File: src/rtl/clock_pkg.sv
// rtl/clock_pkg.sv - shared BCD types, field limits and 12 h mapping for the time-of-day counter
package clock_pkg;

  // Two BCD digits packed as {tens, units}
  typedef logic [7:0] bcd2_t;

  localparam bcd2_t SEC_MAX = 8'h59;
  localparam bcd2_t MIN_MAX = 8'h59;
  localparam bcd2_t HR_MAX  = 8'h23;
  localparam bcd2_t HR_NOON = 8'h12;

  // Map a 24 h BCD hour (00-23) onto the 12 h dial (01-12); midnight reads 12
  function automatic bcd2_t hr24_to_12(input bcd2_t hr);
    logic [4:0] bin;
    logic [4:0] h12;
    bcd2_t      res;
    bin = 5'(hr[7:4]) * 5'd10 + 5'(hr[3:0]);
    if (bin == 5'd0) begin
      h12 = 5'd12;
    end else if (bin > 5'd12) begin
      h12 = bin - 5'd12;
    end else begin
      h12 = bin;
    end
    if (h12 >= 5'd10) begin
      res = {4'd1, 4'(h12 - 5'd10)};
    end else begin
      res = {4'd0, h12[3:0]};
    end
    return res;
  endfunction

endpackage

File: src/rtl/bcd_mod_counter.sv
// rtl/bcd_mod_counter.sv - two-digit BCD modulo counter (00..MAX) with up/down stepping
module bcd_mod_counter
  import clock_pkg::*;
#(
  parameter bcd2_t MAX = 8'h59
) (
  input  logic  clk,
  input  logic  rst,
  input  logic  inc,   // chained step from the cascade; its wrap is reported
  input  logic  dec,   // direct adjust step; wraps silently inside the field
  input  logic  down,  // direction for either kind of step
  output bcd2_t q,
  output logic  wrap   // carry (up from MAX) or borrow (down from 00) of a chained step
);

  bcd2_t q_q;
  bcd2_t q_d;
  bcd2_t step_val;
  logic  at_edge;

  // Next BCD value one step away in the selected direction, and the boundary flag
  always_comb begin
    step_val = q_q;
    at_edge  = 1'b0;
    if (down) begin
      at_edge = (q_q == 8'h00);
      if (q_q == 8'h00) begin
        step_val = MAX;
      end else if (q_q[3:0] == 4'd0) begin
        step_val = {q_q[7:4] - 4'd1, 4'd9};
      end else begin
        step_val = {q_q[7:4], q_q[3:0] - 4'd1};
      end
    end else begin
      at_edge = (q_q == MAX);
      if (q_q == MAX) begin
        step_val = 8'h00;
      end else if (q_q[3:0] == 4'd9) begin
        step_val = {q_q[7:4] + 4'd1, 4'd0};
      end else begin
        step_val = {q_q[7:4], q_q[3:0] + 4'd1};
      end
    end
    q_d  = (inc | dec) ? step_val : q_q;
    wrap = inc & at_edge;
  end

  // Field register
  always_ff @(posedge clk or posedge rst) begin
    if (rst) begin
      q_q <= 8'h00;
    end else begin
      q_q <= q_d;
    end
  end

  assign q = q_q;

endmodule

File: src/rtl/clock_hms_rco.sv
// rtl/clock_hms_rco.sv - prescaled BCD hh:mm:ss counter with up/down, pause, set and 12/24 h display
module clock_hms_rco
  import clock_pkg::*;
#(
  parameter int CLK_HZ  = 50_000_000,
  parameter int TICK_HZ = 1
) (
  input  logic  mclk,
  input  logic  reset,
  input  logic  enable,
  input  logic  down,
  input  logic  mode_12h,
  input  logic  set_min,
  input  logic  set_hr,
  output bcd2_t sec_bcd,
  output bcd2_t min_bcd,
  output bcd2_t hr_bcd,
  output logic  pm,
  output logic  tick,
  output logic  day_rco
);

  localparam int DIV   = CLK_HZ / TICK_HZ;
  localparam int CNT_W = (DIV > 2) ? $clog2(DIV) : 1;
  localparam logic [CNT_W-1:0] CNT_LAST = CNT_W'(DIV - 1);

  if (DIV < 2) begin : g_div_check
    $error("clock_hms_rco: CLK_HZ/TICK_HZ must be at least 2");
  end

  logic [CNT_W-1:0] cnt_q, cnt_d;
  logic             tick_q, tick_d;
  logic             day_rco_q, day_rco_d;
  logic             set_any;
  logic             chain_step;
  logic             sec_wrap, min_wrap, hr_wrap;
  bcd2_t            sec_int, min_int, hr_int;

  // Prescaler: count 0..DIV-1 while enabled; the wrap raises tick for one cycle
  always_comb begin
    cnt_d  = cnt_q;
    tick_d = 1'b0;
    if (enable) begin
      if (cnt_q == CNT_LAST) begin
        cnt_d  = '0;
        tick_d = 1'b1;
      end else begin
        cnt_d = cnt_q + CNT_W'(1);
      end
    end
  end

  // A set request owns the chain for that cycle, so a coincident tick is dropped
  always_comb begin
    set_any    = set_min | set_hr;
    chain_step = tick_q & ~set_any;
    day_rco_d  = hr_wrap;
  end

  // Prescaler, tick and day pulse registers
  always_ff @(posedge mclk or posedge reset) begin
    if (reset) begin
      cnt_q     <= '0;
      tick_q    <= 1'b0;
      day_rco_q <= 1'b0;
    end else begin
      cnt_q     <= cnt_d;
      tick_q    <= tick_d;
      day_rco_q <= day_rco_d;
    end
  end

  bcd_mod_counter #(.MAX(SEC_MAX)) u_sec (
    .clk  (mclk),
    .rst  (reset),
    .inc  (chain_step),
    .dec  (1'b0),
    .down (down),
    .q    (sec_int),
    .wrap (sec_wrap)
  );

  bcd_mod_counter #(.MAX(MIN_MAX)) u_min (
    .clk  (mclk),
    .rst  (reset),
    .inc  (sec_wrap),
    .dec  (set_min),
    .down (down),
    .q    (min_int),
    .wrap (min_wrap)
  );

  bcd_mod_counter #(.MAX(HR_MAX)) u_hr (
    .clk  (mclk),
    .rst  (reset),
    .inc  (min_wrap),
    .dec  (set_hr),
    .down (down),
    .q    (hr_int),
    .wrap (hr_wrap)
  );

  // Display mapping follows mode_12h combinationally; internal hour stays 24 h
  always_comb begin
    hr_bcd = mode_12h ? hr24_to_12(hr_int) : hr_int;
    pm     = (hr_int >= HR_NOON);
  end

  assign sec_bcd = sec_int;
  assign min_bcd = min_int;
  assign tick    = tick_q;
  assign day_rco = day_rco_q;

endmodule

File: config.mk
export PLATFORM = ihp-sg13g2
export DESIGN_NAME = clock_hms_rco
export DESIGN_NICKNAME = d
export VERILOG_FILES = /design/src/rtl/clock_pkg.sv /design/src/rtl/bcd_mod_counter.sv /design/src/rtl/clock_hms_rco.sv
export SDC_FILE = /design/constraint.sdc
export NUM_CORES = 1
export LEC_CHECK = 0
export ABC_CLOCK_PERIOD_IN_PS = 2300
export CAP_MARGIN = 40
export CORE_MARGIN = 20
export CORE_UTILIZATION = 25
export DETAILED_ROUTE_END_ITERATION = 12
export DONT_BUFFER_PORTS = 1
export GPL_ROUTABILITY_DRIVEN = 0
export GPL_TIMING_DRIVEN = 0
export PLACE_DENSITY = 0.49
export SLEW_MARGIN = 40
export SYNTH_ARGS = -nofsm -noshare
export SYNTH_HDL_FRONTEND = slang
export SYNTH_HIERARCHICAL = 1
export SYNTH_SLANG_ARGS = --single-unit
File: constraint.sdc
create_clock -name mclk -period 2.3 [get_ports mclk]
set_input_delay 0.46 -clock mclk [delete_from_list [all_inputs] [get_ports mclk]]
set_output_delay 0.46 -clock mclk [all_outputs]
set_load 0.02 [all_outputs]
Word-level counts from Yosys, hierarchy flattened. Cells that the tools add are included.

Add/sub/neg operators: 16. Multiply operators: 1. Magnitude comparators: 3. Equality and inequality tests: 10. Multiplexer cells: 25. Bitwise logic cells: 8. Reduce and logical (&&, ||, !) cells: 13.

Operator list (number): $mux 8 (16); $add 26x1->26 const B (1); $eq 26x26->1 const B (1); $mux 26 (1); $add 4x1->4 const B (6); $logic_not 8->1 (3); $sub 4x1->4 const B (6); $eq 8x7->1 const B (2); $mux 5 (3); $eq 4x4->1 const B (3); $logic_not 4->1 (3); $ne 3x1->1 const B (3); $reduce_and 3->1 (3); $reduce_bool 3->1 (3); $eq 8x6->1 const B (1); $ge 8x5->1 const B (1); $add 5x4->5 (1); $ge 5x4->1 const B (1); $gt 5x4->1 const B (1); $logic_not 5->1 (1); $mux 1 (5); $sub 5x4->5 const B (1); $and 1x1->1 (4); $mul 4x3->4 const B (1); other kinds (3) (5).

Register bits after elaboration: 52. Bits of input ports: 7. Output and inout bits: 27. Word-level logic and storage cells: 85.

Longest topological paths before layout. Gate-level depths: netlist of the first run.

Depth in word-level cells: 8. Gate-level depth with buffers: 12. Gate-level depth less buffers: 11.

By module. Netlist of the first run, hierarchy kept.

By module, submodules not included: clock_hms_rco (times used 1, cells an instance 244, area an instance 3528.9 um2, seq. area each 1371.7 um2); bcd_mod_counter at u_min ... (times used 2, cells an instance 82, area an instance 1152.0 um2, seq. area each 391.9 um2); bcd_mod_counter at u_hr (times used 1, cells an instance 96, area an instance 1282.6 um2, seq. area each 391.9 um2).

Least setup slack after synthesis of the first run. OpenSTA, ideal clock, no wires.

Path kind: register -> output. Start point: reg u_hr.q_q[5] (netlist: u_hr/q[5]). End point: out hr_bcd[3]. Data arrival time: 1.802 ns. Path slack: 0.038 ns. Stages on the path, launching flop included: 9. Buffers on the path: 1. Cells stage by stage: dfrbpq_1 > buf_2 > mux2_1 > a221oi_1 > o21ai_1 > xnor2_1 > mux2_1 > a21o_1 > a221oi_1.

Word-level cells in the longest chain between the ends: 8.

Ends and longest elaborated chain: start, declared (RTL line bcd_mod_counter.sv:16) `bcd2_t q_q;`; start signal, assigned (RTL line bcd_mod_counter.sv:53) `q_q <= q_d;`; $mul 4x3->4 (*) (RTL line clock_pkg.sv:17) `bin = 5'(hr[7:4]) * 5'd10 + 5'(hr[3:0]);`; $add 5x4->5 (*) (RTL line clock_pkg.sv:17); $sub 5x4->5 or $gt 5x4->1 (tied branches) (RTL line clock_pkg.sv:21, clock_pkg.sv:20); $mux 5 (RTL line clock_pkg.sv:20) `end else if (bin > 5'd12) begin`; $mux 5 (*) (RTL line clock_pkg.sv:18) `if (bin == 5'd0) begin`; $sub 4x4->4 or $ge 5x4->1 (tied branches) (RTL line clock_pkg.sv:26, clock_pkg.sv:25); $mux 5 (*) (RTL line clock_pkg.sv:25) `if (h12 >= 5'd10) begin`; $mux 8 (*) (RTL line clock_hms_rco.sv:105) `hr_bcd = mode_12h ? hr24_to_12(hr_int) : hr_int;`; end, declared (RTL line clock_hms_rco.sv:17) `output bcd2_t hr_bcd,`.

Every way passes the cells marked *; elsewhere a longest branch is shown, timed or not.

Final worst setup path of the first run.
Start point: reg u_hr.q_q[4] (netlist: u_hr/q[4]). End point: out hr_bcd[3].

Same word-level chain as after synthesis.

==> results of run 1 <==
Yosys cell counts (all sizes together):
master / count
inv: 30
nor3: 16
nor4: 18
or2: 8
and4: 6
a21oi: 22
nand2: 47
nand4: 14
buf: 23
xnor2: 28
mux2: 11
nor2: 43
a21o: 10
tielo: 1
dfrbpq: 52
xor2: 6
a221oi: 3
nand3b: 7
a22oi: 17
o21ai: 57
nor2b: 23
nand2b: 16
nand3: 24
and2: 17
and3: 5
cell type report:
| class | instances | area, um^2 | area share (%) |
|---|---|---|---|
| clock inverter | 4 | 21.8 | 0.278 |
| tie | 1 | 7.26 | 0.0927 |
| buffer | 21 | 316 | 4.03 |
| timing repair buffer | 50 | 472 | 6.02 |
| inverter | 30 | 167 | 2.13 |
| sequential | 52 | 2560 | 32.7 |
| clock buffer | 9 | 212 | 2.71 |
| multi-input combinational | 398 | 4080 | 52.1 |
repair_timing:
action	4_1_cts	5_1_grt
resized for setup	23	13
hold buffers	0	0
setup buffers	14	12
endpoints found under the setup margin	10	10
pin swaps	6	10
gates cloned	0	0
registers in the layout (all words and copies together), names as in the netlist:
name,cells
cnt_q,26
u_min/q,8
tick,1
day_rco,1
u_hr/q,8
u_sec/q,8
power by group:
part | total, mW | switching, mW | internal (mW)
Sequential | 1.81 | 0.286 | 1.53
Clock | 0.526 | 0.232 | 0.294
Combinational | 1.51 | 0.787 | 0.726
metal layers:
| layer | share of wire, % | up-vias |
|---|---|---|
| Metal3 | 44 | 116 |
| Metal1 | - | 1928 |
| Metal5 | 0 | - |
| Metal4 | 4.0 | 0 |
| Metal2 | 52 | 1716 |
cells by family (layout without fill, tap and decap cells):
| logic type | Yosys count | count (layout) | synth area share, % |
|---|---|---|---|
| buffers and inverters | 53 | 114 | 7.19 |
| other | 1 | 1 | 0.102 |
| muxes | 11 | 11 | 2.86 |
| AOI/OAI and AO/OA | 109 | 109 | 15.1 |
| xor gates and xnor gates | 34 | 34 | 6.94 |
| DFF | 52 | 52 | 35.8 |
| and+or+nand+nor | 244 | 244 | 32.0 |
how the worst max path moves through the flow:
stage               from   endpoint  cells after the start  slack (ns)
2_1_floorplan  u_hr/q[5]  hr_bcd[3]                      8        0.04
3_3_place_gp   u_hr/q[5]  hr_bcd[3]                      8       -0.34
3_5_place_dp   u_hr/q[1]  hr_bcd[3]                     11       -0.43
4_1_cts        u_hr/q[5]  hr_bcd[3]                     10       -0.06
5_1_grt        u_hr/q[4]  hr_bcd[3]                     10       -0.17
6_report       u_hr/q[4]  hr_bcd[3]                     10       -0.02
==> summary.md, run 1 <==
| Metric | Value |
|---|---|
| WL per Instance | 25.9 um |
| Die area | 43600 um^2 |
| CTS Sinks | 52 |
| Pwr dens | 492 nW/um^2 |
| Area after DPL | 7310 um^2 |
| Finish-stage setup viols | 1 |
| Metal2 Usage GRT | 11.5% |
| Most used routing layer | Metal2 |
| CTS Buf Count | 9 |
| Required @ worst endpoint | 1.84 ns |
| Post-place setup slack | -0.429 ns |
| Startpoint Class | flop |
| DRT Pass-1 Iters | 4 |
| Metal3 wire len | 6400 um |
| Vias post-DR | 3760 |
| Die width | 209 um |
| Reg-to-reg endpoint | u_hr/q[7] |
| Largest net degree at the start of global routing | 18 |
| R2R Setup Slk | 0.23 ns |
| RSZ-0062 raised after global routing | yes |
| Number of DRC markers in iteration 0 | 188 |
| Number of remaining DRC errors | 0 |
| Post-synthesis sequential area ratio | 35.8% |
| Commonest non-fill, non-tap cell in the layout | o21ai_1 |
| Vias per cell | 6.65 |
| Placed Instances | 531 |
| Critical-path maximum fanout | 4 |
| Critical Path Slowest Stage Cell | a221oi_1 |
| Hold endpoint | cnt_q[2] |
| Maximum vdd drop | 4.43 mV |
| Max incr delay on CP | 0.32 ns |
| Post-route setup TNS | -0.0161 ns |
| Max-fanout violation count | 0 |
| Worst hold path type | flop to flop |
| DRT Wirelength | 14600 um |
| Total power | 3.85 mW |
| Final hold violation count | 0 |
| Global route total overflow | 0 |
| Setup slack after layout | -0.0161 ns |
| Detail Placement HPWL | 11000 um |
| Post-route design area | 7830 um^2 |
| Critical Path AT | 1.86 ns |
| Metal3 usage | 6.94% |
| Bufs and invs on worst path | 2 |
| Mapped Nets | 511 |
| Core area | 27400 um^2 |
| Gr usage total | 4.48% |
| P_leak | 1250 nW |
| Clk slew on worst S/H paths | 0.03 ns |
| Top cells by area, synth | dfrbpq_1 36%, o21ai_1 7.3%, xnor2_1 5.7% |
| Share of cells above drive strength 1 | 11.0% |
| PortBufs | 0 |
| Yosys warns | 6 |
| Ant diodes | 0 |
| DRT antenna net count | 0 |
| Worst path cell trace | buf_8 > and3_1 > mux2_1 > a221oi_1 > o21ai_1 > xnor2_1 > buf_4 > mux2_1 > a21o_1 > a221oi_1 |
| Nets | 570 |
| Setup crit end kind | primary output |
| FF-to-FF Start | u_sec/q[3] |
| Synthesized area per cell | 14.1 um^2 |
| Metal4 Usage GRT | 0% |
| Yosys cell types | 36 |
| Worst hold slack | 0.280 ns |
| Taps Inserted | 0 |
| FMAX | 432 MHz |
| CTS tree | built |
| Mapped Cells | 504 |
| Max Slew Vio Count | 0 |
| Final period util | 101% |
| Min-delay src | cnt_q[2] |
| Number of synthesized register bits | 52 |
| Non-filler cells, final | 565 |
| Failing checks | setup timing |
| Metal2 WL | 7630 um |
| Vias in the first global route | 3635 |
| CTS max path bufs | 2 |
| Initial Util | 26.0% |
| First-pass GRT wire length | 22900 um |
| Die extent in y | 209 um |
| # rows | 43 |
| Synth area leader | dfrbpq_1 |
| Layout Utilization | 28.6% |
| I/O Pins | 34 |
| Final min period | 2.32 ns |
| Area Growth Syn to Fin | 10.1% |
| WL Metal4 | 587 um |
| Max transition margin | 85.7% |
| Max-cap viol count | 0 |
| Most frequent cells in the layout | 57 x o21ai_1, 52 x buf_1, 47 x nand2_1 |
| Worst skew pair latency | 0.17 ns |
| Fillers | 1898 |
| Status | finished with violations |
| Register-to-Register Path Depth | 13 |
| Clock skew | 0.00306 ns |
| H-tree depth | 3 |
| Post-Syn Area | 7120 um^2 |
| Initial antenna violation count | 0 |
| Cells on Worst Hold Path | 1 |
| Worst slew pin tran | 0.357 ns |
| Root Buffer | buf_8 |
| Post-synth top area share | 35.8% |
| Setup CP Type | flop to primary output |
| Delay-heaviest family, CP | compound AO/OA/AOI/OAI gates |
Note: power is estimated with default switching activity, not from simulation.
==> run 2: changes to the inputs <==
--- a/config.mk
+++ b/config.mk
@@ -8,12 +8,13 @@
 export ABC_CLOCK_PERIOD_IN_PS = 2300
 export CAP_MARGIN = 40
 export CORE_MARGIN = 20
-export CORE_UTILIZATION = 25
+export CORE_UTILIZATION = 35
 export DETAILED_ROUTE_END_ITERATION = 12
 export DONT_BUFFER_PORTS = 1
 export GPL_ROUTABILITY_DRIVEN = 0
 export GPL_TIMING_DRIVEN = 0
-export PLACE_DENSITY = 0.49
+export PLACE_DENSITY = 0.6
+export SKIP_LAST_GASP = 1
 export SLEW_MARGIN = 40
 export SYNTH_ARGS = -nofsm -noshare
 export SYNTH_HDL_FRONTEND = slang
==> run 2 against run 1 <==
Net effect: the run still ends with setup timing unresolved; die area decreased by 23%; power decreased by 0.70%; routed wire length decreased by 3.5%; cell count unchanged; setup slack got worse by 0.014 ns; critical path type unchanged; largest cell class unchanged.
==> summary.md, run 2 (synthesis gave the netlist of run 1 again) <==
| Metric | Value |
|---|---|
| Metal2 WL | 7870 um (was 7630 um) |
| Clock power share | 13.5% (was 13.7%) |
| CTS Buf Count | 9 (unchanged) |
| Finish-stage setup viols | 1 (unchanged) |
| Die width | 183 um (was 209 um) |
| Vias per cell | 6.72 (was 6.65) |
| R2R Setup Slk | 0.23 ns (about the same) |
| Vias post-DR | 3795 (was 3760) |
| Setup crit end kind | primary output (unchanged) |
| Reg-to-reg endpoint | u_hr/q[7] (unchanged) |
| Final min period | 2.33 ns (was 2.32 ns) |
| Initial Util | 35.8% (was 26.0%) |
| Commonest non-fill, non-tap cell in the layout | o21ai_1 (unchanged) |
| Pwr dens | 490 nW/um^2 (was 492 nW/um^2) |
| Gate power share | 39.2% (was 39.3%) |
| FMAX | 429 MHz (was 432 MHz) |
| Max-fanout violation count | 0 (unchanged) |
| Die extent in y | 183 um (was 209 um) |
| Sequential share of power | 47.3% (was 47.1%) |
| Critical Path AT | 1.87 ns (was 1.86 ns) |
| Int Pwr | 2.53 mW (was 2.55 mW) |
| Worst slew pin tran | 0.372 ns (was 0.357 ns) |
| Sw Share | 33.9% (about the same) |
| Startpoint Class | flop (unchanged) |
| Critical Path Slowest Stage Cell | a221oi_1 (unchanged) |
| Initial antenna violation count | 0 (unchanged) |
| Crit path from | u_hr/q[5] (was u_hr/q[4]) |
| # rows | 37 (was 43) |
| Worst skew pair latency | 0.17 ns (about the same) |
| Most frequent cells in the layout | 57 x o21ai_1, 55 x buf_1, 48 x dfrbpq_1 (was 57 x o21ai_1, 52 x buf_1, 47 x nand2_1) |
| Number of DRC markers in iteration 0 | 265 (was 188) |
| Non-filler cells, final | 565 (unchanged) |
| WL per Instance | 25.0 um (was 25.9 um) |
| First-pass GRT wire length | 22700 um (was 22900 um) |
| Gr usage total | 5.65% (was 4.48%) |
| DRT Wirelength | 14100 um (was 14600 um) |
| Max incr delay on CP | 0.34 ns (was 0.32 ns) |
| Setup CP Type | flop to primary output (unchanged) |
| Nets | 570 (unchanged) |
| Post-place setup slack | -0.396 ns (was -0.429 ns) |
| Die area | 33300 um^2 (was 43600 um^2) |
| I/O Pins | 34 (unchanged) |
| Share of cells above drive strength 1 | 9.73% (was 11.0%) |
| P_sw | 1.30 mW (about the same) |
| Cells on Worst Hold Path | 1 (unchanged) |
| Largest net degree at the start of global routing | 18 (unchanged) |
| Max FFs per register | 26 (unchanged) |
| H-tree depth | 3 (unchanged) |
| Ant diodes | 0 (unchanged) |
| Critical-path maximum fanout | 7 (was 4) |
| Placed Instances | 530 (was 531) |
| Area after DPL | 7300 um^2 (was 7310 um^2) |
| Taps Inserted | 0 (unchanged) |
| Final period util | 101% (about the same) |
| Detail Placement HPWL | 10400 um (was 11000 um) |
| Hold endpoint | cnt_q[5] (was cnt_q[2]) |
| CTS tree | built (unchanged) |
| WL Metal4 | 627 um (was 587 um) |
| Worst hold path type | flop to flop (unchanged) |
| Min-delay src | cnt_q[5] (was cnt_q[2]) |
| DRT Pass-1 Iters | 4 (unchanged) |
| FF-to-FF Start | u_sec/q[3] (unchanged) |
| Setup slack after layout | -0.0298 ns (was -0.0161 ns) |
| Clk slew on worst S/H paths | 0.03 ns (about the same) |
| Clock skew | 0.00355 ns (was 0.00306 ns) |
| Layout Utilization | 39.3% (was 28.6%) |
| Failing checks | setup timing (unchanged) |
| Maximum vdd drop | 4.60 mV (was 4.43 mV) |
| CTS Sinks | 52 (unchanged) |
| Core area | 19900 um^2 (was 27400 um^2) |
| Required @ worst endpoint | 1.84 ns (about the same) |
| Worst hold slack | 0.280 ns (about the same) |
| Vias in the first global route | 3638 (was 3635) |
| Number of remaining DRC errors | 0 (unchanged) |
| Post-route design area | 7800 um^2 (was 7830 um^2) |
| Max Slew Vio Count | 0 (unchanged) |
| Worst path cell trace | buf_8 > buf_16 > mux2_1 > a221oi_1 > o21ai_1 > xnor2_1 > buf_4 > buf_2 > mux2_1 > a21oi_1 > a221oi_1 (was buf_8 > and3_1 > mux2_1 > a221oi_1 > o21ai_1 > xnor2_1 > buf_4 > mux2_1 > a21o_1 > a221oi_1) |
| PortBufs | 0 (unchanged) |
| Multi-input gate area | 4080 um^2 (about the same) |
| Max transition margin | 85.2% (was 85.7%) |
| CTS Hold Bufs | 0 (unchanged) |
| DRT antenna net count | 0 (unchanged) |
| Root Buffer | buf_8 (unchanged) |
| Fillers | 1279 (was 1898) |
| RSZ-0062 raised after global routing | yes (unchanged) |
| Register-to-Register Path Depth | 12 (was 13) |
| Global route total overflow | 0 (unchanged) |
| Status | finished with violations (unchanged) |
| Final hold violation count | 0 (unchanged) |
| CTS max path bufs | 2 (unchanged) |
| Biggest register | cnt_q (unchanged) |
| Max-cap viol count | 0 (unchanged) |
| Reg area | 2550 um^2 (was 2560 um^2) |
| Metal3 wire len | 5600 um (was 6400 um) |
| P_leak | 786 nW (was 1250 nW) |
| Area Growth Syn to Fin | 9.64% (was 10.1%) |
==> run 2: stage by stage <==
| stage | power, mW | TNS (ns) |
|---|---|---|
| CTS | 3.82 | -0.000819 |
| floorplan | 2.88 | 0 |
| finish | 3.83 | -0.0298 |
| detailed placement | 3.23 | -1.55 |
| global placement | 3.14 | -1.18 |
| global route | 4.06 | -0.358 |
==> run 2: critical path, delay by kind of cell (launching register included) <==
| kind | cells | cell delay, ns |
|---|---|---|
| xor gates and xnor gates | 1 | 0.14 |
| muxes | 2 | 0.28 |
| AOI/OAI and AO/OA | 4 | 0.73 |
| DFF | 1 | 0.20 |
| buffers and inverters | 4 | 0.34 |
==> run 2: worst max path at each step <==
stage | end | slack (ns) | cells after the start
floorplan | hr_bcd[3] | 0.04 | 8
global placement | hr_bcd[3] | -0.32 | 8
detailed placement | hr_bcd[3] | -0.40 | 11
CTS | hr_bcd[3] | -0.0008 | 10
global route | hr_bcd[3] | -0.14 | 10
finish | hr_bcd[3] | -0.03 | 11
==> run 2: power by group through the flow <==
stage                     clock network, mW  logic (mW)  registers [mW]
after floorplan                           0        1.12            1.76
after global placement                    0        1.30            1.84
after detailed placement                  0        1.39            1.84
after CTS                             0.534        1.46            1.82
after global routing                  0.565        1.65            1.85
final                                 0.516        1.50            1.81
==> run 2: per-layer routing <==
layer / vias to the layer above / global-route usage (%) / part of all wire (%)
Metal1: 1921 / - / -
Metal2: 1734 / 15.4 / 56
Metal3: 140 / 7.99 / 40
Metal4: 0 / 0.0809 / 4.4
Metal5: - / 0 / 0
==> run 2: timing repair <==
| item | 4_1_cts | 5_1_grt |
|---|---|---|
| setup endpoints to repair | 5 | 8 |
| gates resized for setup | 21 | 5 |
| setup buffers | 14 | 11 |
| pin swaps | 6 | 10 |
==> run 2: layout make-up <==
cell class / instances / area share, %
Buffer: 21 / 4.33
Clock buffer: 9 / 2.72
Clock inverter: 4 / 0.279
Inverter: 30 / 2.12
Multi-Input combinational cell: 398 / 52.3
Sequential cell: 52 / 32.7
Tie cell: 1 / 0.0930
Timing Repair Buffer: 50 / 5.47
==> run 3: changes to the inputs <==
--- a/config.mk
+++ b/config.mk
@@ -14,6 +14,7 @@
 export GPL_ROUTABILITY_DRIVEN = 0
 export GPL_TIMING_DRIVEN = 0
 export PLACE_DENSITY = 0.6
+export SETUP_SLACK_MARGIN = 0.4
 export SKIP_LAST_GASP = 1
 export SLEW_MARGIN = 40
 export SYNTH_ARGS = -nofsm -noshare
==> run 3 against run 2 <==
Net effect: the run still ends with setup timing unresolved; final area grew 2.5%; sequential cell count is the same; via count rose by 2.4%; global-route usage rose by 0.056 points; clock-buffer cell count grew 3; fmax decreased by 1.8%; setup slack got worse by 0.042 ns; die area is the same; cell count is 3.4% higher; clock skew increased by 0.0028 ns; critical endpoint unchanged.
==> summary.md, run 3 (synthesis gave the netlist of run 1 again) <==
| Metric | Value |
|---|---|
| Largest net degree at the start of global routing | 18 (unchanged) |
| CTS tree | built (unchanged) |
| Number of DRC markers in iteration 0 | 294 (was 265) |
| Max-cap viol count | 0 (unchanged) |
| Ant diodes | 0 (unchanged) |
| Hold endpoint | cnt_q[6] (was cnt_q[5]) |
| RSZ-0062 raised after global routing | yes (unchanged) |
| Total power | 3.93 mW (was 3.83 mW) |
| Reg-to-reg endpoint | u_hr/q[7] (unchanged) |
| Non-filler cells, final | 584 (was 565) |
| Die width | 183 um (unchanged) |
| Vias per cell | 6.66 (was 6.72) |
| Worst hold path type | flop to flop (unchanged) |
| Final min period | 2.37 ns (was 2.33 ns) |
| Share of cells above drive strength 1 | 11.1% (was 9.73%) |
| Status | finished with violations (unchanged) |
| Final hold violation count | 0 (unchanged) |
| Clock skew | 0.00632 ns (was 0.00355 ns) |
| P_sw | 1.32 mW (was 1.30 mW) |
| Vias post-DR | 3887 (was 3795) |
| Max transition margin | 85.9% (was 85.2%) |
| Biggest register | cnt_q (unchanged) |
| Max Slew Vio Count | 0 (unchanged) |
| CTS Buf Count | 9 (unchanged) |
| Global route total overflow | 0 (unchanged) |
| Layout Utilization | 40.3% (was 39.3%) |
| Critical Path AT | 1.91 ns (was 1.87 ns) |
| Commonest non-fill, non-tap cell in the layout | buf_1 (was o21ai_1) |
| # rows | 37 (unchanged) |
| Clock power share | 13.5% (about the same) |
| DRT Wirelength | 14300 um (was 14100 um) |
| Post-place setup slack | -0.426 ns (was -0.396 ns) |
| Die extent in y | 183 um (unchanged) |
| Placed Instances | 530 (unchanged) |
| H-tree depth | 3 (unchanged) |
| CTS max path bufs | 2 (unchanged) |
| Most frequent cells in the layout | 70 x buf_1, 57 x o21ai_1, 47 x nand2_1 (was 57 x o21ai_1, 55 x buf_1, 48 x dfrbpq_1) |
| Nets | 586 (was 570) |
| First-pass GRT wire length | 23000 um (was 22700 um) |
| Sw Share | 33.6% (was 33.9%) |
| Root Buffer | buf_8 (unchanged) |
| Required @ worst endpoint | 1.84 ns (about the same) |
| Critical-path maximum fanout | 8 (was 7) |
| Die area | 33300 um^2 (unchanged) |
| P_leak | 777 nW (was 786 nW) |
| Int Pwr | 2.61 mW (was 2.53 mW) |
| CTS Hold Bufs | 0 (unchanged) |
| Initial Util | 35.8% (unchanged) |
| Clk slew on worst S/H paths | 0.03 ns (about the same) |
| Final period util | 103% (was 101%) |
| Failing checks | setup timing (unchanged) |
| FF-to-FF Start | u_sec/q[0] (was u_sec/q[3]) |
| CTS Sinks | 52 (unchanged) |
| Area Growth Syn to Fin | 12.4% (was 9.64%) |
| Vias in the first global route | 3703 (was 3638) |
| Max FFs per register | 26 (unchanged) |
| Initial antenna violation count | 0 (unchanged) |
| Gate power share | 40.3% (was 39.2%) |
| Maximum vdd drop | 9.12 mV (was 4.60 mV) |
| Setup crit end kind | primary output (unchanged) |
| Register-to-Register Path Depth | 12 (unchanged) |
| Taps Inserted | 0 (unchanged) |
| Post-route setup TNS | -0.162 ns (was -0.0298 ns) |
| Startpoint Class | flop (unchanged) |
| Worst skew pair latency | 0.17 ns (about the same) |
| Metal3 wire len | 5790 um (was 5600 um) |
| R2R Setup Slk | 0.47 ns (was 0.23 ns) |
| Metal2 WL | 7810 um (was 7870 um) |
| WL Metal4 | 663 um (was 627 um) |
| Setup CP Type | flop to primary output (unchanged) |
| PortBufs | 0 (unchanged) |
| Setup slack after layout | -0.0714 ns (was -0.0298 ns) |
| Number of remaining DRC errors | 0 (unchanged) |
| FMAX | 422 MHz (was 429 MHz) |
| I/O Pins | 34 (unchanged) |
| Detail Placement HPWL | 10700 um (was 10400 um) |
| Core area | 19900 um^2 (unchanged) |
| DRT antenna net count | 0 (unchanged) |
| Fillers | 1253 (was 1279) |
| Gr usage total | 5.70% (was 5.65%) |
| DRT Pass-1 Iters | 5 (was 4) |
| WL per Instance | 24.4 um (was 25.0 um) |
| Cells on Worst Hold Path | 1 (unchanged) |
| Worst slew pin tran | 0.352 ns (was 0.372 ns) |
| Finish-stage setup viols | 3 (was 1) |
| Sequential share of power | 46.2% (was 47.3%) |
| Pwr dens | 491 nW/um^2 (was 490 nW/um^2) |
| Min-delay src | cnt_q[6] (was cnt_q[5]) |
| Max-fanout violation count | 0 (unchanged) |
==> run 3: metrics by stage <==
step | hold WS (ns) | instance area, um^2
floorplan | 0.259 | 7140
global placement | 0.270 | 7140
detailed placement | 0.274 | 7320
CTS | 0.283 | 7890
global route | 0.296 | 8000
finish | 0.279 | 8000
==> run 3: worst max-delay path, stage by stage (launching register included) <==
cell and delay [ns]:
dfrbpq_2 0.19, buf_4 0.11, buf_8 0.09, inv_1 0.08, nor3_1 0.13, a221oi_1 0.12
o21ai_1 0.10, buf_1 0.11, buf_1 0.07, buf_1 0.06, buf_1 0.10, nand4_1 0.12
o21ai_1 0.07, a21oi_1 0.08, a221oi_1 0.32
==> run 3: power groups by stage <==
stage	clock [mW]	combinational (mW)	sequential [mW]
after CTS	0.550	1.53	1.82
final	0.532	1.58	1.82
after detailed placement	0	1.40	1.84
after global routing	0.579	1.73	1.85
after floorplan	0	1.12	1.77
after global placement	0	1.31	1.85
==> run 3: repair_timing <==
action,4_1_cts,5_1_grt
gates cloned,0,0
hold endpoints to repair,0,0
setup endpoints to repair,15,12
gates resized for setup,23,7
pin swaps,10,8
setup buffers,26,12
==> run 3: metal layers <==
metal | vias up | global-route usage (%) | share of wire [%]
Metal4 | 0 | 0.283 | 4.6
Metal3 | 127 | 8.13 | 41
Metal2 | 1810 | 15.3 | 55
Metal1 | 1950 | - | -
Metal5 | - | 0 | 0
==> run 3: worst max path at each step <==
stage,end,start,slack (ns),cells after the start
after global routing,hr_bcd[2],u_hr/q[1],-0.23,14
after floorplan,hr_bcd[3],u_hr/q[4],0.08,9
after detailed placement,hr_bcd[3],u_hr/q[1],-0.43,11
after CTS,hr_bcd[3],u_hr/q[1],-0.08,11
after global placement,hr_bcd[3],u_hr/q[2],-0.26,8
final,hr_bcd[3],u_hr/q[5],-0.07,14
==> run 3: area by class of cell <==
| class | instances | area, um^2 | area share [%] |
|---|---|---|---|
| buffer | 23 | 363 | 4.54 |
| clock buffer | 12 | 234 | 2.93 |
| clock inverter | 4 | 21.8 | 0.272 |
| inverter | 30 | 163 | 2.04 |
| multi-input combinational | 398 | 4100 | 51.2 |
| sequential | 52 | 2560 | 32.0 |
| tie | 1 | 7.26 | 0.0907 |
| timing repair buffer | 64 | 555 | 6.94 |
